$ cat src/rtl/scytale_pkg.sv
// Shared definitions for the scytale encryption/decryption blocks: token, default sizes,
// FSM states and index-width helper. Optional padding is enabled with SCYTALE_ENC_PAD_EN.
package scytale_pkg;

    localparam int         DEF_D_WIDTH       = 8;
    localparam int         DEF_KEY_WIDTH     = 8;
    localparam int         DEF_MAX_NOF_CHARS = 50;
    localparam logic [7:0] START_TOKEN       = 8'hFA;
    localparam logic [7:0] DEF_PAD_CHAR      = 8'h20;

    typedef enum logic [1:0] {
        IDLE,
        EMIT,
        DONE
    } scytale_state_e;

    // Width able to hold every value 0..depth, so a full buffer count still fits.
    function automatic int idx_width(input int depth);
        return $clog2(depth + 1);
    endfunction

endpackage

$ cat src/rtl/scytale_encryption_if.sv
// Byte-stream bus of the scytale encryption block: plaintext/keys in, ciphertext out.
interface scytale_encryption_if #(
    parameter int D_WIDTH   = 8,
    parameter int KEY_WIDTH = 8
);
    logic [D_WIDTH-1:0]   data_i;
    logic                 valid_i;
    logic [KEY_WIDTH-1:0] key_N;
    logic [KEY_WIDTH-1:0] key_M;
    logic                 busy;
    logic [D_WIDTH-1:0]   data_o;
    logic                 valid_o;

    modport master (
        output data_i, valid_i, key_N, key_M,
        input  busy, data_o, valid_o
    );

    modport slave (
        input  data_i, valid_i, key_N, key_M,
        output busy, data_o, valid_o
    );
endinterface

$ cat src/rtl/scytale_index_gen.sv
// Nested-loop read-index walk of the scytale matrix: for r in 0..M-1, k = r, r+M, ... < L.
// Keys and length are latched on start so later changes on the bus are ignored.
module scytale_index_gen #(
    parameter int IW        = 6,
    parameter int KEY_WIDTH = 8
) (
    input  logic                 clk,
    input  logic                 rst,
    input  logic                 start,
    input  logic [IW-1:0]        len,
    input  logic [KEY_WIDTH-1:0] key_m,
    output logic [IW-1:0]        k,
    output logic                 valid,
    output logic                 last
);

    localparam int SW = ((IW > KEY_WIDTH) ? IW : KEY_WIDTH) + 1;

    logic                 active_q, active_d;
    logic [IW-1:0]        r_q, r_d;
    logic [IW-1:0]        k_q, k_d;
    logic [IW-1:0]        len_q, len_d;
    logic [KEY_WIDTH-1:0] m_q, m_d;
    logic [SW-1:0]        k_next;
    logic [SW-1:0]        r_next;
    logic                 row_end;
    logic                 walk_end;

    always_comb begin
        // NOTE: every variable gets a default first, so no path through this block can infer a latch.
        active_d = active_q;
        r_d      = r_q;
        k_d      = k_q;
        len_d    = len_q;
        m_d      = m_q;

        k_next   = SW'(k_q) + SW'(m_q);
        r_next   = SW'(r_q) + SW'(1);
        row_end  = (k_next >= SW'(len_q));
        walk_end = row_end && ((r_next >= SW'(m_q)) || (r_next >= SW'(len_q)));

        if (start) begin
            active_d = 1'b1;
            r_d      = '0;
            k_d      = '0;
            len_d    = len;
            m_d      = (key_m == '0) ? KEY_WIDTH'(1) : key_m;
        end else if (active_q) begin
            if (walk_end) begin
                active_d = 1'b0;
                r_d      = '0;
                k_d      = '0;
            end else if (row_end) begin
                r_d = IW'(r_next);
                k_d = IW'(r_next);
            end else begin
                k_d = IW'(k_next);
            end
        end
    end

    always_ff @(posedge clk) begin
        // NOTE: flops use <= so every register samples the pre-edge values of the others.
        if (rst) begin
            active_q <= 1'b0;
            r_q      <= '0;
            k_q      <= '0;
            len_q    <= '0;
            m_q      <= '0;
        end else begin
            active_q <= active_d;
            r_q      <= r_d;
            k_q      <= k_d;
            len_q    <= len_d;
            m_q      <= m_d;
        end
    end

    assign k     = k_q;
    assign valid = active_q;
    assign last  = active_q && walk_end;

endmodule

$ cat src/rtl/scytale_encryption.sv
// Scytale encryption: buffers a token-terminated plaintext, then streams the ciphertext one
// character per cycle. Define SCYTALE_ENC_PAD_EN to pad short messages to a full key_N x key_M matrix.
module scytale_encryption
    import scytale_pkg::*;
#(
    parameter int                 D_WIDTH                = DEF_D_WIDTH,
    parameter int                 KEY_WIDTH              = DEF_KEY_WIDTH,
    parameter int                 MAX_NOF_CHARS          = DEF_MAX_NOF_CHARS,
    parameter logic [D_WIDTH-1:0] START_ENCRYPTION_TOKEN = D_WIDTH'(START_TOKEN)
`ifdef SCYTALE_ENC_PAD_EN
   ,parameter logic [D_WIDTH-1:0] PAD_CHAR               = D_WIDTH'(DEF_PAD_CHAR)
`endif
) (
    input  logic                 clk,
    input  logic                 rst,
    scytale_encryption_if.slave  bus
);

    localparam int            IW    = idx_width(MAX_NOF_CHARS);
    localparam int            PW    = 2 * KEY_WIDTH;
    localparam logic [IW-1:0] MAX_N = IW'(MAX_NOF_CHARS);

    scytale_state_e     state_q, state_d;
    logic [IW-1:0]      n_q, n_d;
    logic               busy_q, busy_d;
    logic               valid_o_q, valid_o_d;
    logic [D_WIDTH-1:0] data_o_q, data_o_d;

    logic [D_WIDTH-1:0] msg_mem [MAX_NOF_CHARS];

    logic               is_token;
    logic               start;
    logic               wr_en;
    logic [IW-1:0]      emit_len;
    logic [IW-1:0]      gen_k;
    logic               gen_valid;
    logic               gen_last;
    logic [D_WIDTH-1:0] rd_char;

`ifdef SCYTALE_ENC_PAD_EN
    logic [KEY_WIDTH-1:0] m_eff;
    logic [PW-1:0]        prod;

    always_comb begin
        m_eff = (bus.key_M == '0) ? KEY_WIDTH'(1) : bus.key_M;
        prod  = PW'(bus.key_N) * PW'(m_eff);
        // key_N == 0 describes no matrix at all; fall back to the plain message length.
        if (prod == '0) begin
            emit_len = n_q;
        end else if (prod < PW'(MAX_NOF_CHARS)) begin
            emit_len = IW'(prod);
        end else begin
            emit_len = MAX_N;
        end
    end

    always_comb begin
        rd_char = PAD_CHAR;
        if (gen_k < n_q) begin
            rd_char = msg_mem[gen_k];
        end
    end
`else
    assign emit_len = n_q;

    always_comb begin
        rd_char = '0;
        if (gen_k < n_q) begin
            rd_char = msg_mem[gen_k];
        end
    end
`endif

    scytale_index_gen #(
        .IW        (IW),
        .KEY_WIDTH (KEY_WIDTH)
    ) u_index_gen (
        .clk   (clk),
        .rst   (rst),
        .start (start),
        .len   (emit_len),
        .key_m (bus.key_M),
        .k     (gen_k),
        .valid (gen_valid),
        .last  (gen_last)
    );

    always_comb begin
        is_token = (bus.data_i == START_ENCRYPTION_TOKEN);
        start    = (state_q == IDLE) && bus.valid_i && is_token && (n_q != '0);
        wr_en    = (state_q == IDLE) && bus.valid_i && !is_token && (n_q < MAX_N);

        state_d   = state_q;
        n_d       = n_q;
        busy_d    = busy_q;
        valid_o_d = 1'b0;
        data_o_d  = '0;

        case (state_q)
            IDLE: begin
                if (wr_en) begin
                    n_d = n_q + 1'b1;
                end
                if (start) begin
                    state_d = EMIT;
                    busy_d  = 1'b1;
                end
            end
            EMIT: begin
                if (gen_valid) begin
                    valid_o_d = 1'b1;
                    data_o_d  = rd_char;
                end
                if (gen_last || !gen_valid) begin
                    state_d = DONE;
                end
            end
            DONE: begin
                state_d = IDLE;
                busy_d  = 1'b0;
                n_d     = '0;
            end
            default: begin
                state_d = IDLE;
                busy_d  = 1'b0;
                n_d     = '0;
            end
        endcase
    end

    always_ff @(posedge clk) begin
        if (rst) begin
            state_q   <= IDLE;
            n_q       <= '0;
            busy_q    <= 1'b0;
            valid_o_q <= 1'b0;
            data_o_q  <= '0;
        end else begin
            state_q   <= state_d;
            n_q       <= n_d;
            busy_q    <= busy_d;
            valid_o_q <= valid_o_d;
            data_o_q  <= data_o_d;
        end
    end

    // NOTE: the message buffer has no reset; n_q alone decides which entries are live.
    always_ff @(posedge clk) begin
        if (wr_en) begin
            msg_mem[n_q] <= bus.data_i;
        end
    end

    assign bus.busy    = busy_q;
    assign bus.valid_o = valid_o_q;
    assign bus.data_o  = data_o_q;

endmodule

$ cat src/flat_wrapper.sv
// flat-port wrapper written by rule: the top's interface ports become plain ports
module scytale_encryption_flat import scytale_pkg::*;
#(
    parameter int                 D_WIDTH                = DEF_D_WIDTH,
    parameter int                 KEY_WIDTH              = DEF_KEY_WIDTH,
    parameter int                 MAX_NOF_CHARS          = DEF_MAX_NOF_CHARS,
    parameter logic [D_WIDTH-1:0] START_ENCRYPTION_TOKEN = D_WIDTH'(START_TOKEN)

)
  (clk, rst, bus_data_i, bus_valid_i, bus_key_N, bus_key_M, bus_busy, bus_data_o, bus_valid_o);
  scytale_encryption_if #(.D_WIDTH(D_WIDTH), .KEY_WIDTH(KEY_WIDTH)) bus_i ();
  input  logic clk;
  input  logic rst;
  input wire logic [$bits(bus_i.data_i)-1:0] bus_data_i;
  input wire logic [$bits(bus_i.valid_i)-1:0] bus_valid_i;
  input wire logic [$bits(bus_i.key_N)-1:0] bus_key_N;
  input wire logic [$bits(bus_i.key_M)-1:0] bus_key_M;
  output wire logic [$bits(bus_i.busy)-1:0] bus_busy;
  output wire logic [$bits(bus_i.data_o)-1:0] bus_data_o;
  output wire logic [$bits(bus_i.valid_o)-1:0] bus_valid_o;
  assign bus_i.data_i = bus_data_i;
  assign bus_i.valid_i = bus_valid_i;
  assign bus_i.key_N = bus_key_N;
  assign bus_i.key_M = bus_key_M;
  assign bus_busy = bus_i.busy;
  assign bus_data_o = bus_i.data_o;
  assign bus_valid_o = bus_i.valid_o;
  scytale_encryption #(.D_WIDTH(D_WIDTH), .KEY_WIDTH(KEY_WIDTH), .MAX_NOF_CHARS(MAX_NOF_CHARS), .START_ENCRYPTION_TOKEN(START_ENCRYPTION_TOKEN)) u_core (.clk(clk), .rst(rst), .bus(bus_i));
endmodule
$ cat config.mk
export PLATFORM = ihp-sg13g2
export DESIGN_NAME = scytale_encryption_flat
export DESIGN_NICKNAME = d
export VERILOG_FILES = /design/src/rtl/scytale_pkg.sv /design/src/rtl/scytale_encryption_if.sv /design/src/rtl/scytale_index_gen.sv /design/src/rtl/scytale_encryption.sv /design/src/flat_wrapper.sv
export SDC_FILE = /design/constraint.sdc
export NUM_CORES = 1
export LEC_CHECK = 0
export ABC_AREA = 1
export BUFFER_PORTS_ARGS = -buffer_cell sg13g2_buf_1
export CAP_MARGIN = 20
export CELL_PAD_IN_SITES_DETAIL_PLACEMENT = 1
export CELL_PAD_IN_SITES_GLOBAL_PLACEMENT = 1
export CORE_UTILIZATION = 30
export DETAILED_ROUTE_END_ITERATION = 8
export GPL_ROUTABILITY_DRIVEN = 0
export PLACE_DENSITY_LB_ADDON = 0.1
export SETUP_SLACK_MARGIN = 0.1
export SLEW_MARGIN = 30
export SYNTH_ARGS = -nofsm -noshare
export SYNTH_HDL_FRONTEND = slang
export SYNTH_SLANG_ARGS = --single-unit
$ cat constraint.sdc
create_clock -name clk -period 5.03 [get_ports clk]
set_clock_uncertainty 0.1 [all_clocks]
set_input_delay 1.006 -clock clk [delete_from_list [all_inputs] [get_ports clk]]
set_output_delay 1.006 -clock clk [all_outputs]
set_load 0.01 [all_outputs]
==> results of run 1 <==
critical path, delay by kind of cell, from the launching register on:
| family | cells | cell delay, ns |
|---|---|---|
| simple gates | 3 | 0.43 |
| buf+inv | 7 | 1.38 |
| compound gates | 4 | 0.55 |
| flops | 1 | 0.21 |
through the flow:
step	hold slack (ns)	area [µm²]	utilization [%]	setup WS, ns
2_1_floorplan	0.1646	44340	-	2.817
3_3_place_gp	0.1757	43780	32.31	1.928
3_5_place_dp	0.1785	43780	32.31	1.901
4_1_cts	0.1873	46760	34.50	2.057
5_1_grt	0.1986	46760	34.50	1.813
6_report	0.1840	46760	34.50	2.140
logic make-up after synthesis:
logic type                synth area share [%]
AOI/OAI and AO/OA                        16.95
and+or+nand+nor                          20.00
other                                  0.01765
buffers and inverters                    9.601
xor gates and xnor gates                0.2824
muxes                                   0.1324
DFF                                      53.01
layout make-up:
| cell class | count | area, µm² | area share [%] |
|---|---|---|---|
| sequential | 445 | 21800 | 46.63 |
| tie | 445 | 3230 | 6.908 |
| clock buffer | 66 | 2972 | 6.356 |
| timing repair buffer | 331 | 2402 | 5.138 |
| inverter | 179 | 985.2 | 2.107 |
| multi-input combinational | 1782 | 15370 | 32.87 |
final timing paths:
path	from	end
setup / recovery	u_core.u_index_gen.k[2]	u_core.bus.data_o[4]
hold / removal	u_core.msg_mem[13][1]	u_core.msg_mem[13][1]
setup reg to reg	u_core.u_index_gen.k[2]	u_core.bus.data_o[4]
hold reg to reg	u_core.msg_mem[13][1]	u_core.msg_mem[13][1]
synth_stat cells, types with 6 or more instances:
library cell / instances
nand2_2: 15
inv_1: 173
nor2_2: 7
nor2_1: 39
inv_2: 6
a21o_1: 7
dfrbpq_1: 445
and2_1: 7
o21ai_1: 565
nor3_1: 13
a221oi_1: 6
nand2b_1: 142
buf_4: 72
nand3_1: 228
a22oi_1: 6
buf_1: 140
nor2b_1: 8
nand2_1: 538
buf_8: 24
buf_2: 37
a21oi_1: 172
registers in the layout, indices dropped and copies added, names as in the netlist:
signal,flops
u_core.msg_mem,400
u_core.bus.data_o,8
u_core.u_index_gen.m_q,8
u_core.emit_len,6
u_core.u_index_gen.k,6
u_core.u_index_gen.len_q,6
u_core.u_index_gen.r_q,6
u_core.state_q,2
u_core.bus.busy,1
u_core.bus.valid_o,1
u_core.u_index_gen.valid,1
routing by layer:
layer / track usage (%) / vias to the layer above / wire length (µm)
Metal4: 0.01780 / 0 / 1067
Metal5: 0 / - / 0
Metal2: 17.97 / 8542 / 51300
Metal3: 13.10 / 106 / 45410
Metal1: - / 9847 / -
report_power, final:
group	internal [mW]	switching (mW)
Sequential	4.98	0.0429
Clock	1.89	1.07
Combinational	0.0813	0.207
==> metrics.csv, run 1 <==
stage,metric,value,unit
grt,grt_usage,7.670,%
synth,ys_ff_latch,445,
min_path,min-delay-path-class,reg2reg,
cts,ctsHtreeMaxLevel,3,
finish,final-instance-count-excl-fill,3248,
cts,numCtsBuffers,65,
floorplanning,row_count,97,
grt,grt_pass1_wl,146500,µm
outcome,outcome,completed,
worst_setup_path,cp_common_cell,buf_1,
timing,setup_violations,0,
grt,grt_pass1_vias,19960,
worst_setup_path,r2r_slack,2.14,ns
synth,synth_top_area_share,53.01,%
cts,cts_tree,done,
worst_setup_path,worstPathRequired,5.01,ns
synth,syn_area_per_cell,15.34,µm²
timing,fmax,346.0,MHz
worst_setup_path,cpMaxStageDelayCell,a221oi_1,
pwr,power_density,177.0,nW/µm²
timing,slew_headroom,54.57,%
routing,num_vias,18500,
timing,period_minus_slack,2.890,ns
synth,synth_area,41120,µm²
synth,ys.flop_type,dfrbpq_1,
finish,area_growth,13.70,%
routing,drtIter0Drc,678,
timing,drv_fanout,0,
timing,rsz0062_at_grt,false,
routing,route.detailed.drc,0,
cts,clock-sinks,445,
floorplanning,core_area,135500,µm²
pwr,p_leak,5453,nW
finish,layout-drive-gt1-share,3.079,%
finish,fill_cells,9815,
grt,grt_max_degree,9,
floorplanning,ioPinCount,37,
floorplanning,die-area,164200,µm²
grt,grt_overflow,0,
cts,hold_buffers,0,
finish,final_common_cell,o21ai_1,
cts,clockBufferDepth,3,
floorplanning,start_util,30.34,%
synth,yosys_warnings,1,
cts,post-cts-setup-buffers,0,
synth,synth-seq-area-share,53.01,%
timing,worst_slew_pin_slew,1.139,ns
worst_setup_path,path_cells,buf_1 > buf_1 > buf_1 > buf_1 > buf_1 > buf_1 > buf_1 > a21oi_1 > o21ai_1 > nand3_1 > nand3_1 > and3_1 > a21oi_1 > a221oi_1,
place,io_buffers,28,
run,maxCapViolCount,0,
cts,clk_latency,0.30,ns
routing,wl,97770,µm
routing,post_drt_wl_per_cell,30.10,µm
finish,fin_nets,3276,
worst_setup_path,cp_max_fo,8,
timing,fin_tns_setup,0,ns
finish,final_cell_mix,"o21ai_1 (565), nand2_1 (538), dfrbpq_1 (445), tiehi (445), buf_1 (331)",
finish,antenna_cells,0,
worst_setup_path,crit_arrival,2.87,ns
routing,first_pass_iters,4,
timing,hold_violations,0,
floorplanning,tapCellCount,0,
routing,postRouteAntennaNets,0,
grt,antenna_found_initial,0,
synth,yosys-top-cells-area,"dfrbpq_1 (53%), o21ai_1 (12%), nand2_1 (9.5%)",
worst_setup_path,end_kind,register,
synth,yosysTopAreaCell,dfrbpq_1,
pwr,vdd_drop_max,3.605,mV
worst_setup_path,critical_path.max_stage_delay,0.33,ns
worst_setup_path,reg2reg_depth,14,
floorplanning,die_y,405.2,µm
worst_setup_path,criticalPathCategory,reg2reg,
routing,via_per_inst,5.694,
cts,path_clk_slew,0.02,ns
timing,slew_violations,0,
cts,ctsRootBufferMaster,buf_16,
synth,synthDistinctLibCells,32,
timing,period_share,57.46,%
cts,cts_resized,0,
place,dp_hpwl,75300,µm
synth,synth_cells,2680,
place,post-place-cells,3182,
pwr,finalPower,8.276,mW
worst_setup_path,start_kind,register,
min_path,whs_path_depth,2,
floorplanning,die_w,405.2,µm
No activity file was read; power rests on OpenSTA's default activity.
==> inputs of run 2 (changes only) <==
- clock period: 5.03 -> 2.7 ns (I/O delays scaled with it)
==> run 2 against run 1 <==
Effect of this change: worst hold slack lost 0.00062 ns; utilization up 0.42 points; non-clock buffer count up 48; global-route usage is 0.24 points higher; setup slack got worse by 1.7 ns; combinational power grew 94%; largest cell class unchanged; critical path type unchanged; die area stayed put; via count increased by 1.7%; cell count is 1.5% higher.
==> metrics.csv, run 2 (synthesis results as in run 1) <==
stage,metric,value,unit,change
pwr,power_density,327.1,nW/µm²,was 177.0 nW/µm²
pwr,combPwrFrac,3.6,%,was 3.5%
pwr,vdd_drop_max,5.850,mV,was 3.605 mV
worst_setup_path,critical_path.max_stage_delay,0.30,ns,was 0.33 ns
cts,hold_buffers,0,,unchanged
floorplanning,die_y,405.2,µm,unchanged
worst_setup_path,crit_arrival,2.25,ns,was 2.87 ns
timing,setup_violations,0,,unchanged
grt,grt_pass1_vias,20150,,was 19960
cts,numCtsBuffers,65,,unchanged
floorplanning,row_count,97,,unchanged
worst_setup_path,cp_common_cell,buf_1,,unchanged
cts,post-cts-setup-buffers,0,,unchanged
pwr,power_frac_clock,36.0,%,was 35.9%
worst_setup_path,criticalPathCategory,reg2reg,,unchanged
timing,drv_fanout,0,,unchanged
cts,ctsRootBufferMaster,buf_16,,unchanged
routing,drtIter0Drc,776,,was 678
finish,final-instance-count-excl-fill,3296,,was 3248
finish,final_common_cell,o21ai_1,,unchanged
grt,antenna_found_initial,0,,unchanged
pwr,seqPwrFrac,60.4,%,was 60.6%
finish,largest_reg_flops,400,,unchanged
floorplanning,die-area,164200,µm²,unchanged
routing,first_pass_iters,4,,unchanged
floorplanning,start_util,30.34,%,unchanged
routing,wl,100800,µm,was 97770 µm
pwr,finalPower,15.48,mW,was 8.276 mW
timing,period_minus_slack,2.239,ns,was 2.890 ns
pwr,internal_power,12.96,mW,was 6.950 mW
timing,period_share,82.93,%,was 57.46%
place,place_worst_setup_slack,0.1267,ns,was 1.901 ns
worst_setup_path,cpMaxStageDelayCell,dfrbpq_2,,was a221oi_1
routing,route.detailed.drc,0,,unchanged
grt,grt_overflow,0,,unchanged
pwr,p_leak,5415,nW,was 5453 nW
min_path,min-delay-path-class,reg2reg,,unchanged
timing,hold_violations,0,,unchanged
timing,fin_tns_setup,0,ns,unchanged
timing,slew_headroom,71.85,%,was 54.57%
routing,metal3_length,47870,µm,was 45410 µm
cts,cts_tree,done,,unchanged
worst_setup_path,start_kind,register,,unchanged
worst_setup_path,worstPathRequired,2.71,ns,was 5.01 ns
routing,dr_wl_metal4,1797,µm,was 1067 µm
finish,regMostFlops,u_core.msg_mem,,unchanged
grt,grt_max_degree,9,,unchanged
pwr,switching_share,16.27,%,was 15.96%
grt,grt_pass1_wl,149500,µm,was 146500 µm
floorplanning,tapCellCount,0,,unchanged
pwr,p_sw,2.519,mW,was 1.321 mW
worst_setup_path,end_kind,register,,unchanged
timing,fmax,446.6,MHz,was 346.0 MHz
timing,layout_setup_ws,0.4608,ns,was 2.140 ns
finish,area_growth,15.09,%,was 13.70%
cts,path_clk_slew,0.02,ns,about the same
timing,worst_slew_pin_slew,0.7059,ns,was 1.139 ns
finish,fin_util,34.92,%,was 34.50%
routing,postRouteAntennaNets,0,,unchanged
floorplanning,die_w,405.2,µm,unchanged
finish,layout-drive-gt1-share,4.430,%,was 3.079%
finish,final_cell_mix,"o21ai_1 (565), nand2_1 (538), tiehi (445)",,"was o21ai_1 (565), nand2_1 (538), dfrbpq_1 (445), tiehi (445), buf_1 (331)"
floorplanning,core_area,135500,µm²,unchanged
routing,wl_metal2,51110,µm,was 51300 µm
timing,slew_violations,0,,unchanged
finish,antenna_cells,0,,unchanged
worst_setup_path,cp_max_fo,8,,unchanged
finish,fin_nets,3324,,was 3276
worst_setup_path,path_cells,buf_1 > buf_1 > buf_1 > a21oi_1 > o21ai_1 > nand3_1 > nand3_1 > and3_1 > a21oi_1 > a221oi_1,,was buf_1 > buf_1 > buf_1 > buf_1 > buf_1 > buf_1 > buf_1 > a21oi_1 > o21ai_1 > nand3_1 > nand3_1 > and3_1 > a21oi_1 > a221oi_1
cts,ctsHtreeMaxLevel,3,,unchanged
grt,grt_usage,7.909,%,was 7.670%
cts,clock-sinks,445,,unchanged
place,dp_hpwl,77210,µm,was 75300 µm
place,post-place-cells,3230,,was 3182
routing,num_vias,18820,,was 18500
routing,top_layer,Metal5,,was Metal4
routing,post_drt_wl_per_cell,30.59,µm,was 30.10 µm
outcome,outcome,completed,,unchanged
place,io_buffers,28,,unchanged
routing,via_per_inst,5.709,,was 5.694
timing,rsz0062_at_grt,false,,unchanged
cts,clockBufferDepth,3,,unchanged
floorplanning,ioPinCount,37,,unchanged
cts,clk_latency,0.30,ns,about the same
run,maxCapViolCount,0,,unchanged
-- run 2: changes by cell type in the layout (fill, tap and decap cells not counted) --
cell,before,now
a21oi_1,172,171
a21oi_2,3,4
buf_1,331,336
buf_2,0,28
buf_4,0,9
buf_8,1,7
dfrbpq_1,445,444
dfrbpq_2,0,1
inv_1,173,172
inv_2,6,7
-- run 2: cell type report --
class / instances / area [µm²]
repair buffers: 379 / 2965
inverters: 179 / 987.0
multi-input cells: 1782 / 15370
fillers: 9816 / 88190
flip-flops and latches: 445 / 21800
tie cells: 445 / 3230
clock buffers: 66 / 2972
-- run 2: final timing paths --
check                               start                    end  cells past startpoint  slack (ns)
setup / recovery  u_core.u_index_gen.k[2]   u_core.bus.data_o[4]                     10        0.46
hold / removal      u_core.msg_mem[22][0]  u_core.msg_mem[22][0]                      2        0.18
setup reg to reg  u_core.u_index_gen.k[2]   u_core.bus.data_o[4]                     10        0.46
hold reg to reg     u_core.msg_mem[22][0]  u_core.msg_mem[22][0]                      2        0.18
-- run 2: power by group through the flow --
| stage | sequential (mW) | combinational [mW] | clock (mW) |
|---|---|---|---|
| 5_1_grt | 9.36 | 0.650 | 5.90 |
| 3_3_place_gp | 9.42 | 0.546 | 0 |
| 3_5_place_dp | 9.42 | 0.556 | 0 |
| 4_1_cts | 9.35 | 0.559 | 5.65 |
| 6_report | 9.35 | 0.559 | 5.57 |
| 2_1_floorplan | 9.40 | 0.361 | 0 |
-- run 2: timing repair --
item	CTS	global route
endpoints found under the hold margin	0	0
endpoints found under the setup margin	0	6
resized for setup	0	3
-- run 2: per-layer routing --
layer	GRT usage, %	up-vias
Metal4	0.03052	8
Metal5	0.004133	-
Metal1	-	9950
Metal3	13.70	166
Metal2	18.27	8694
-- run 2: worst max-delay path: cells and delay by family (launching register included) --
kind                   cells  cell delay (ns)
AND/OR/NAND/NOR            3             0.45
buffers and inverters      3             0.68
flip-flops                 1             0.30
AO/OA/AOI/OAI              4             0.52
-- run 2: stage by stage --
step,instance area [µm²],hold WS (ns)
after floorplan,44340,0.1646
after global placement,44350,0.1752
after detailed placement,44350,0.1787
after CTS,47320,0.1874
after global routing,47330,0.1983
final,47330,0.1834
